$ cat src/rtl/regfile_pkg.sv
// Shared regfile write-port types and constants. The REGFILE_WR_ARB_RR_EN macro is read by
// the arbiter files that import this package.
package regfile_pkg;

   localparam int REG_ADDR_W = 5;
   localparam int REG_DATA_W = 32;
   localparam logic [REG_ADDR_W-1:0] REG_ZERO = 5'd0;

   // Width of the req1 starvation counter; STARVE_LIMIT must fit (1..15).
   localparam int SC_W = 4;

   typedef struct packed {
      logic [REG_ADDR_W-1:0] addr;
      logic [REG_DATA_W-1:0] data;
   } wb_req_t;

   typedef enum logic [1:0] {
      GNT_NONE = 2'd0,
      GNT_REQ0 = 2'd1,
      GNT_REQ1 = 2'd2
   } grant_e;

endpackage

$ cat src/rtl/regfile_wr_arbiter_sel.sv
// Grant selection for the regfile write arbiter: fixed priority to req0 with a req1 starvation
// counter, or a 1-bit round-robin pointer when REGFILE_WR_ARB_RR_EN is defined.
module wr_arb_sel
   import regfile_pkg::*;
#(
   parameter int STARVE_LIMIT = 4
) (
   input  logic   clk,
   input  logic   rst,
   input  logic   req0_valid,
   input  logic   req1_valid,
   output logic   req0_ready,
   output logic   req1_ready,
   output logic   starve_boost,
   output grant_e grant
);

`ifdef REGFILE_WR_ARB_RR_EN

   // last_q = 1 means req1 won the most recent transfer; reset there so req0 wins first.
   logic last_q;
   logic last_d;

   always_comb begin
      starve_boost = 1'b0;
      req0_ready   = !(req1_valid && !last_q);
      req1_ready   = !(req0_valid && last_q);
      last_d       = last_q;
      if (req0_valid && req0_ready) begin
         last_d = 1'b0;
      end else if (req1_valid && req1_ready) begin
         last_d = 1'b1;
      end
   end

   always_ff @(posedge clk or posedge rst) begin
      if (rst) begin
         last_q <= 1'b1;
      end else begin
         last_q <= last_d;
      end
   end

`else

   localparam logic [SC_W-1:0] LIMIT = SC_W'(STARVE_LIMIT);

   logic [SC_W-1:0] sc_q;
   logic [SC_W-1:0] sc_d;

   // NOTE: every output gets a default before any branch, so no path can infer a latch.
   always_comb begin
      starve_boost = (sc_q == LIMIT);
      req0_ready   = !starve_boost;
      req1_ready   = starve_boost || !req0_valid;
      sc_d         = sc_q;
      if (!req1_valid || req1_ready) begin
         sc_d = '0;
      end else if (sc_q != LIMIT) begin
         sc_d = sc_q + 1'b1;
      end
   end

   // NOTE: state registers use non-blocking assignments so all flops update from pre-edge values.
   always_ff @(posedge clk or posedge rst) begin
      if (rst) begin
         sc_q <= '0;
      end else begin
         sc_q <= sc_d;
      end
   end

`endif

   // The ready equations never let both requesters transfer in the same cycle.
   always_comb begin
      grant = GNT_NONE;
      if (req0_valid && req0_ready) begin
         grant = GNT_REQ0;
      end else if (req1_valid && req1_ready) begin
         grant = GNT_REQ1;
      end
   end

endmodule

$ cat src/rtl/regfile_wr_arbiter.sv
// Two-requester regfile write-port arbiter with registered write slot and x0 filter.
// Define REGFILE_WR_ARB_RR_EN for round-robin arbitration instead of fixed priority + starvation.
module regfile_wr_arbiter
   import regfile_pkg::*;
#(
   parameter int ADDR_W       = REG_ADDR_W,
   parameter int DATA_W       = REG_DATA_W,
   parameter int STARVE_LIMIT = 4
) (
   input  logic              clk,
   input  logic              rst,
   input  logic              req0_valid,
   output logic              req0_ready,
   input  logic [ADDR_W-1:0] req0_addr,
   input  logic [DATA_W-1:0] req0_data,
   input  logic              req1_valid,
   output logic              req1_ready,
   input  logic [ADDR_W-1:0] req1_addr,
   input  logic [DATA_W-1:0] req1_data,
   output logic              we,
   output logic [ADDR_W-1:0] rd_addr,
   output logic [DATA_W-1:0] rd_data,
   output logic              starve_boost
);

   grant_e grant;

   wr_arb_sel #(
      .STARVE_LIMIT(STARVE_LIMIT)
   ) u_sel (
      .clk         (clk),
      .rst         (rst),
      .req0_valid  (req0_valid),
      .req1_valid  (req1_valid),
      .req0_ready  (req0_ready),
      .req1_ready  (req1_ready),
      .starve_boost(starve_boost),
      .grant       (grant)
   );

   logic [ADDR_W-1:0] sel_addr;
   logic [DATA_W-1:0] sel_data;
   logic              we_q;
   logic              we_d;
   logic [ADDR_W-1:0] rd_addr_q;
   logic [ADDR_W-1:0] rd_addr_d;
   logic [DATA_W-1:0] rd_data_q;
   logic [DATA_W-1:0] rd_data_d;

   // An x0 transfer still completes the handshake and loads addr/data, but never raises we.
   always_comb begin
      sel_addr  = req0_addr;
      sel_data  = req0_data;
      if (grant == GNT_REQ1) begin
         sel_addr = req1_addr;
         sel_data = req1_data;
      end
      we_d      = 1'b0;
      rd_addr_d = rd_addr_q;
      rd_data_d = rd_data_q;
      if (grant != GNT_NONE) begin
         we_d      = (sel_addr != ADDR_W'(REG_ZERO));
         rd_addr_d = sel_addr;
         rd_data_d = sel_data;
      end
   end

   // NOTE: the data slot is reset on purpose: it is a single output register, not a storage
   // array, and an in-flight write must be discarded with the outputs reading back as zero.
   always_ff @(posedge clk or posedge rst) begin
      if (rst) begin
         we_q      <= 1'b0;
         rd_addr_q <= '0;
         rd_data_q <= '0;
      end else begin
         we_q      <= we_d;
         rd_addr_q <= rd_addr_d;
         rd_data_q <= rd_data_d;
      end
   end

   assign we      = we_q;
   assign rd_addr = rd_addr_q;
   assign rd_data = rd_data_q;

endmodule

$ cat config.mk
export PLATFORM = asap7
export DESIGN_NAME = regfile_wr_arbiter
export DESIGN_NICKNAME = d
export VERILOG_FILES = /design/src/rtl/regfile_pkg.sv /design/src/rtl/regfile_wr_arbiter_sel.sv /design/src/rtl/regfile_wr_arbiter.sv
export SDC_FILE = /design/constraint.sdc
export NUM_CORES = 1
export LEC_CHECK = 0
export ABC_CLOCK_PERIOD_IN_PS = 200
export CAP_MARGIN = 10
export CORE_ASPECT_RATIO = 0.75
export CORE_UTILIZATION = 58
export CORNER = BC
export CTS_BUF_LIST = BUFx4_ASAP7_75t_R BUFx8_ASAP7_75t_R
export DETAILED_ROUTE_END_ITERATION = 10
export DONT_BUFFER_PORTS = 1
export GPL_TIMING_DRIVEN = 1
export PLACE_DENSITY_LB_ADDON = 0.05
export RECOVER_POWER = 25
export SKIP_CTS_REPAIR_TIMING = 1
export SLEW_MARGIN = 20
export SYNTH_ARGS = -nofsm -noshare
export SYNTH_HDL_FRONTEND = slang
export SYNTH_HIERARCHICAL = 1
export SYNTH_MINIMUM_KEEP_SIZE = 0
export SYNTH_SLANG_ARGS = --single-unit
$ cat constraint.sdc
# times in ps, capacitances in fF
create_clock -name clk -period 200 [get_ports clk]
set_clock_uncertainty 15 [all_clocks]
set_input_delay 40 -clock clk [delete_from_list [all_inputs] [get_ports clk]]
set_output_delay 40 -clock clk [all_outputs]
set_load 2 [all_outputs]
==> flow_summary.toml, run 1 <==
[outcome]
outcome = "finished, violations left"
violations = "setup timing"

[global_routing]
grt_pass1_wl_mm = 1.15
grt-ovfl-total = 0
track_usage_pct = 9.37
grt_max_degree = 34
grt_pass1_vias = 2350

[floorplanning]
pin_count = 119
die_w_um = 11.0
initial_core_util_pct = 61.1
fp-row-count = 24
die_y_um = 8.78
core-area_um2 = 58.1
die_area_um2 = 96.8

[clock_network]
clk_latency_ps = 42
clk_pin_slew_ps = 19
cts_root_buf = "BUFx4"
cts_max_path_buffers = 2
cts_num_sinks = 42
numCtsBuffers = 5
cts_tree = "done"
htree_levels = 2

[critical_path]
cp.required_ps = 145
regToRegSetupSlack_ps = -27
cp.arrival_ps = 174
critPathMaxFanout = 3
crit_buf_inv = 4
endpoint_kind = "output pin"
r2r_end = "rd_data[3]$_DFFE_PP0P_"
worstPathCellList = "INVx2 > AND4x2 > BUFx6f > INVx6 > BUFx6f > NAND2x2"
path_class = "reg -> out"
setup.worst_path.start_class = "register"
critPathMaxStageDelay_ps = 51
reg2reg_depth = 9
critPathMostFrequentCell = "BUFx6f"
crit_slowest_cell = "DFFASRHQNx1"
critPathTopFamily = "flip-flops"
rr_startpoint = "u_sel/sc_q[2]$_DFF_PP0_"
crit_path_start = "u_sel/sc_q[2]$_DFF_PP0_"

[route]
wl_per_cell_um = 2.00
first_pass_iters = 6
route.detailed.drc = 0
drtAntennaViolNets = 0
viasPerCell = 6.42
routed_wl_um = 946
drtIter0Drc = 87
num_vias = 3029

[power]
p_total_mw = 0.764
static-leakage-power_nw = 30.3
ir_drop_uv = 4170
power.density_nw_per_um2 = 15100

[flow_run]
maxCapViolCount = 0

[yosys]
ys_seq_area_share_pct = 44.8
postSynth.asyncResetShare_pct = 100
synth-seq-cells = 42
synth.distinct_cells = 25
yosysWarnings = 33
synth_cells = 274
synth.largest_area_cell = "DFFASRHQNx1"
yosysMostFrequentCell = "INVx1"
ys_dominant_reg_cell = "DFFASRHQNx1"
synthTopCellsByCount = "44 x INVx1, 42 x DFFASRHQNx1, 38 x OA21x2, 37 x AND2x2, 37 x OR3x1"
synth_top_area_share_pct = 44.8
synth_area_leaders = "DFFASRHQNx1 45%, OA21x2 11%, AND2x2 9.1%, OR3x1 9.1%, NOR2x1 8.9%"
syn_area_per_cell_um2 = 0.130
synth_area_um2 = 35.5

[placed_design]
gp_congestion = 0.561
placement.cell_area_um2 = 38.7
io_buffers = 0
dp.cells = 363
place_ws_ps = -16.3
dp.final_hpwl_um = 573

[final_layout]
nNetsFinal = 501
fin_cells = 472
synthToLayoutAreaGrowth_pct = 42.2
stdcell_area_um2 = 50.5
fill_cells = 228
diodes = 0
drive_gt1_share_pct = 50.9
fin_util_pct = 86.9

[sta]
setup_viol = 41
report.final.slew_viol_count = 0
rsz0062_at_grt = "true"
hold_violations = 0
fin_tns_setup_ps = -797
period_needed_ps = 229
clock.fmax_mhz = 4360
whs_ps = 2.07
finalCritPeriodShare_pct = 115
slew_headroom_pct = 71.4
tightest_slew_ps = 91.5
fin_ws_ps = -29.2

[hold_path]
whs_path_depth = 2
hp-start = "req1_data[28]"
min_path_type = "in -> reg"
min_to = "rd_data[28]$_DFFE_PP0P_"
-- per-layer routing --
metal / share of wire [%] / wire (um) / GRT usage [%] / up-vias
M1: - / - / - / 1109
M2: 29 / 273 / 20.3 / 1528
M3: 49 / 459 / 15.1 / 318
M4: 16 / 147 / 5.48 / 74
M5: 6.9 / 65 / 5.99 / 0
M6: 0 / 0 / 0 / 0
M7: 0 / 0 / 0 / -
-- power by group --
group	leakage (nW)	switching, mW	total, mW	internal [mW]
logic	24.7	0.111	0.247	0.136
registers	5.00	0.0246	0.316	0.292
clock network	0.641	0.105	0.201	0.0959
total	30.3	0.241	0.764	0.523
-- worst reg2reg max path, delay by kind of cell, from the launching register on --
| family | cells | stage delay, ps |
|---|---|---|
| compound gates | 2 | 38 |
| buf+inv | 4 | 55 |
| simple gates | 3 | 56 |
| flops | 1 | 51 |
-- cell usage in the layout, fill, tap and decap left out, drive strengths merged --
cell       instances
AND4               1
DFFASRHQN         42
OR3               38
OR4                3
TIEHI             42
AND3               3
NAND2              4
AO22               1
AO21               2
NOR2              36
XOR2               2
AND5               1
OA211              1
BUF              125
INV               47
AND2              38
OA21              38
-- final cells by class --
class | count | area, um2 | share of cell area [%]
tap | 48 | 1.40 | 2.77
sequential | 42 | 15.9 | 31.5
clock buffer | 7 | 0.787 | 1.56
timing repair buffer | 118 | 11.3 | 22.5
tie | 42 | 1.84 | 3.64
multi-input combinational | 168 | 17.0 | 33.7
inverter | 46 | 2.13 | 4.22
clock inverter | 1 | 0.0583 | 0.116
-- state kept, by name, indices dropped and copies added (netlist names) --
name and cells:
rd_addr 5, we 1, rd_data 32, u_sel/sc_q 4
-- cell families after synthesis --
logic type	Yosys count	synth area share (%)
and+or+nand+nor	124	31.2
other	2	0.246
AOI/OAI and AO/OA	42	12.2
DFF	42	44.8
buffers and inverters	62	10.6
xor gates and xnor gates	2	0.903
-- worst max-delay path by stage --
stage                         endpoint  cells after the start  slack, ps
5_1_grt                     req1_ready                      6        -33
3_5_place_dp   rd_data[11]$_DFFE_PP0P_                      7        -16
2_1_floorplan   rd_data[0]$_DFFE_PP0P_                      8        -19
3_3_place_gp   rd_data[15]$_DFFE_PP0P_                      7        -12
4_1_cts                     req1_ready                      6        -37
6_report                    req1_ready                      6        -29
Power figures use the tool's default switching activity.
==> run 2, diff against run 1 <==
--- a/config.mk
+++ b/config.mk
@@ -7,13 +7,15 @@
 export LEC_CHECK = 0
 export ABC_CLOCK_PERIOD_IN_PS = 200
 export CAP_MARGIN = 10
-export CORE_ASPECT_RATIO = 0.75
-export CORE_UTILIZATION = 58
+export CELL_PAD_IN_SITES_DETAIL_PLACEMENT = 1
+export CELL_PAD_IN_SITES_GLOBAL_PLACEMENT = 1
+export CORE_UTILIZATION = 44
 export CORNER = BC
 export CTS_BUF_LIST = BUFx4_ASAP7_75t_R BUFx8_ASAP7_75t_R
 export DETAILED_ROUTE_END_ITERATION = 10
 export DONT_BUFFER_PORTS = 1
 export GPL_TIMING_DRIVEN = 1
+export HOLD_SLACK_MARGIN = 2.0
 export PLACE_DENSITY_LB_ADDON = 0.05
 export RECOVER_POWER = 25
 export SKIP_CTS_REPAIR_TIMING = 1
==> run 2 against run 1 <==
  * The flow still finishes with violations (setup timing)
  * First-iteration DRC count decreased by 79%
  * Fmax increased by 1.1%
  * Die area increased by 25%
  * Wire length increased by 15%
  * Clock power decreased by 17%
  * Sequential power about the same
  * Critical endpoint unchanged
  * Highest routed layer unchanged
==> flow_summary.toml, run 2 (synthesis results as in run 1) <==
[outcome]
outcome = "finished, violations left"
violations = "setup timing"

[sta]
tightest_slew_ps = 135
rsz0062_at_grt = "true"
hold_violations = 0
setup_viol = 41
fin_ws_ps = -26.7
finalCritPeriodShare_pct = 113
report.final.slew_viol_count = 0
period_needed_ps = 227
whs_ps = 3.88
clock.fmax_mhz = 4410
slew_headroom_pct = 57.9

[critical_path]
critPathMaxFanout = 2
path_class = "reg -> out"
endpoint_kind = "output pin"
cp.required_ps = 145
setup.worst_path.start_class = "register"
cp.arrival_ps = 172

[floorplanning]
die_area_um2 = 121
fp-row-count = 32
die_y_um = 11.0
die_w_um = 11.0
initial_core_util_pct = 46.1
pin_count = 119
core-area_um2 = 77.0

[final_layout]
diodes = 0
mostFrequentLayoutCell = "BUFx2"
nNetsFinal = 506
drive_gt1_share_pct = 50.9
fill_cells = 640
synthToLayoutAreaGrowth_pct = 43.9
fin_util_pct = 66.4
multiInputGateArea_um2 = 16.7
largest_reg_flops = 32
register_area_um2 = 15.9
stdcell_area_um2 = 51.1
final_cell_mix = "85 x BUFx2, 42 x INVx1, 42 x DFFASRHQNx1, 42 x TIEHIx1, 38 x OA21x2"

[clock_network]
clk_latency_ps = 43
cts_tree = "done"
numCtsBuffers = 5
clk_pin_slew_ps = 19
cts_root_buf = "BUFx4"
cts_max_path_buffers = 2
cts_num_sinks = 42
htree_levels = 2

[global_routing]
grt_max_degree = 39
grt-ovfl-total = 0
track_usage_pct = 8.02
grt_pass1_wl_mm = 1.25
grt_pass1_vias = 2512

[route]
first_pass_iters = 3
m4_length_um = 108
route.detailed.drc = 0
routed_wl_mm = 1.08
viasPerCell = 6.14
wl_m2_um = 341
drtAntennaViolNets = 0
drtIter0Drc = 18
num_vias = 3022
wl_per_cell_um = 2.20
wl_m3_um = 560

[power]
static-leakage-power_nw = 30.5
ir_drop_uv = 4470
power.density_nw_per_um2 = 14400

[placed_design]
place_ws_ps = -7.89
gp_congestion = 0.533
io_buffers = 0
dp.final_hpwl_um = 608
placement.cell_area_um2 = 39.3

[flow_run]
maxCapViolCount = 0

[hold_path]
min_path_type = "in -> async"
run 2: cell type report:
cell class                 count  area share (%)
tap                           64            3.65
clock buffer                   5           0.999
multi-input combinational    168            32.7
sequential                    42            31.2
timing repair buffer         123            23.4
tie                           42            3.59
inverter                      46            4.25
clock inverter                 2           0.228
run 2: metal layers:
| metal | vias to the layer above | part of all wire, % | global-route usage [%] |
|---|---|---|---|
| M1 | 1118 | - | - |
| M2 | 1591 | 31 | 15.9 |
| M3 | 238 | 52 | 15.1 |
| M4 | 75 | 10 | 4.16 |
| M5 | 0 | 6.7 | 4.56 |
| M6 | 0 | 0 | 0 |
| M7 | - | 0 | 0 |
run 2: worst paths after layout:
check,startpoint,endpoint,slack (ps),cells after the start
worst min-delay path,rst,u_sel/sc_q[1]$_DFF_PP0_,4,4
min in group clk,req0_addr[3],we$_DFF_PP0_,5,2
worst max register to register,u_sel/sc_q[2]$_DFF_PP0_,we$_DFF_PP0_,-25,9
worst max-delay path,u_sel/sc_q[2]$_DFF_PP0_,req1_ready,-27,6
worst min register to register,u_sel/sc_q[0]$_DFF_PP0_,u_sel/sc_q[0]$_DFF_PP0_,54,3
max in group asynchronous,rst,rd_addr[3]$_DFFE_PP0P_,106,4
run 2: metrics by stage:
stage / power, mW / TNS (ps) / std cells
after floorplan: 0.483 / -678 / 314
after global placement: 0.495 / -37.8 / 380
after detailed placement: 0.497 / -135 / 380
after CTS: 0.660 / -331 / 387
after global routing: 0.754 / -920 / 492
final: 0.734 / -783 / 492
run 2: worst max-delay path, stage by stage (launching register included):
cell and delay (ps):
DFFASRHQNx1 48, INVx2 9, AND4x2 29, BUFx6f 15
INVx6 5, BUFx6f 12, NAND2x2 10
run 2: report_power, final:
| part | internal, mW | switching (mW) |
|---|---|---|
| Combinational | 0.138 | 0.114 |
| Clock | 0.0636 | 0.103 |
| Sequential | 0.292 | 0.0235 |
==> run 3, diff against run 2 <==
--- a/config.mk
+++ b/config.mk
@@ -16,8 +16,9 @@
 export DONT_BUFFER_PORTS = 1
 export GPL_TIMING_DRIVEN = 1
 export HOLD_SLACK_MARGIN = 2.0
-export PLACE_DENSITY_LB_ADDON = 0.05
+export PLACE_DENSITY_LB_ADDON = 0.1
 export RECOVER_POWER = 25
+export REMOVE_ABC_BUFFERS = 1
 export SKIP_CTS_REPAIR_TIMING = 1
 export SLEW_MARGIN = 20
 export SYNTH_ARGS = -nofsm -noshare
==> run 3 against run 2 <==
  * The run still ends with setup timing unresolved
  * Fmax is 0.49% lower
  * Final cell count down 1.4%
  * Wire length is 8.8% lower
  * Critical path depth stayed put
  * Clock power is 14% higher
  * Non-clock buffer count fell by 8
  * Power is 0.16% lower
  * Critical path type unchanged
  * Largest cell class is now flip-flops and latches
==> flow_summary.toml, run 3 (synthesis results as in run 1) <==
[outcome]
outcome = "finished, violations left"
violations = "setup timing"

[critical_path]
worstPathCellList = "INVx2 > AND4x2 > BUFx6f > INVx6 > BUFx6f > NAND2x2"
crit_buf_inv = 4
critPathMostFrequentCell = "BUFx6f"
cp.required_ps = 145
endpoint_kind = "output pin"
crit_slowest_cell = "DFFASRHQNx1"
critPathTopFamily = "flip-flops"
critPathMaxStageDelay_ps = 48
critPathMaxFanout = 2
setup.worst_path.start_class = "register"
cp.arrival_ps = 173
path_class = "reg -> out"

[sta]
setup_viol = 41
hold_violations = 0
tightest_slew_ps = 124
rsz0062_at_grt = "true"
clock.fmax_mhz = 4390
fin_ws_ps = -27.8
slew_headroom_pct = 61.3
finalCritPeriodShare_pct = 114
report.final.slew_viol_count = 0
period_needed_ps = 228

[route]
first_pass_iters = 2
routed_wl_um = 989
drtAntennaViolNets = 0
viasPerCell = 6.20
num_vias = 3008
wl_per_cell_um = 2.04
route.detailed.drc = 0
drtIter0Drc = 67

[clock_network]
cts_max_path_buffers = 2
cts_num_sinks = 42
numCtsBuffers = 5
clk_latency_ps = 43
htree_levels = 2
cts_tree = "done"
cts_root_buf = "BUFx4"
clk_pin_slew_ps = 20

[final_layout]
diodes = 0
nNetsFinal = 498
final_cell_mix = "85 x BUFx2, 43 x INVx1, 42 x DFFASRHQNx1, 42 x TIEHIx1, 38 x OA21x2"
synthToLayoutAreaGrowth_pct = 36.1
multiInputGateArea_um2 = 15.9
fill_cells = 628
fin_util_pct = 62.7
mostFrequentLayoutCell = "BUFx2"
drive_gt1_share_pct = 49.6
register_area_um2 = 15.9
largest_reg_flops = 32

[placed_design]
dp.final_hpwl_um = 610
io_buffers = 0
gp_congestion = 0.533

[flow_run]
maxCapViolCount = 0

[power]
p_total_mw = 0.733
power.density_nw_per_um2 = 15200
ir_drop_uv = 4820
static-leakage-power_nw = 27.2

[global_routing]
grt_pass1_wl_mm = 1.21
grt-ovfl-total = 0
grt_pass1_vias = 2542
grt_max_degree = 39
track_usage_pct = 7.91

[hold_path]
min_path_type = "in -> async"

[floorplanning]
initial_core_util_pct = 46.1
die_y_um = 11.0
core-area_um2 = 77.0
pin_count = 119
fp-row-count = 32
die_area_um2 = 121
die_w_um = 11.0
[run 3: changes by cell type in the layout (fill, tap and decap cells not counted), sizes merged]
cell,delta
BUF,-7
[run 3: final timing paths]
path,startpoint,cells after the start,slack (ps),endpoint
max reg2reg,u_sel/sc_q[2]$_DFF_PP0_,7,-20,rd_data[24]$_DFFE_PP0P_
min reg2reg,u_sel/sc_q[3]$_DFF_PP0_,3,53,u_sel/sc_q[0]$_DFF_PP0_
max in group asynchronous,rst,4,113,rd_data[9]$_DFFE_PP0P_
min,rst,4,3,u_sel/sc_q[1]$_DFF_PP0_
max,u_sel/sc_q[2]$_DFF_PP0_,6,-28,req1_ready
min in group clk,req0_data[28],3,4,rd_data[28]$_DFFE_PP0P_
[run 3: layout make-up]
| class | count | area share, % |
|---|---|---|
| tie | 42 | 3.80 |
| timing repair buffer | 115 | 20.5 |
| sequential | 42 | 33.0 |
| clock buffer | 6 | 1.27 |
| multi-input combinational | 168 | 32.9 |
| clock inverter | 2 | 0.332 |
| tap | 64 | 3.86 |
| inverter | 46 | 4.38 |
[run 3: worst reg2reg max path, delay by kind of cell (launching register included)]
family	cells	stage delay, ps
compound gates	2	44
flops	1	48
buf+inv	2	33
simple gates	3	68
[run 3: report_power, final]
part / internal (mW) / switching [mW] / leakage [nW]
logic: 0.121 / 0.107 / 21.7
clock network: 0.0778 / 0.113 / 0.571
registers: 0.292 / 0.0229 / 5.00
total: 0.490 / 0.243 / 27.2
[run 3: metrics by stage]
stage	hold WS, ps	instance area (um2)	TNS (ps)	setup slack, ps	cells
floorplan	20.3	35.6	-3054	-117	298
global route	3.15	48.3	-789	-31.8	485
finish	3.17	48.3	-676	-27.8	485
global placement	22.5	39.2	-133	-5.42	380
detailed placement	22.4	39.2	-207	-7.23	380
CTS	-30.4	40.0	-386	-29.5	388
[run 3: routing by layer]
layer	wire, um	track usage [%]
M6	0	0
M7	0	0
M4	123	4.86
M3	449	14.1
M5	71	4.84
M2	345	15.6
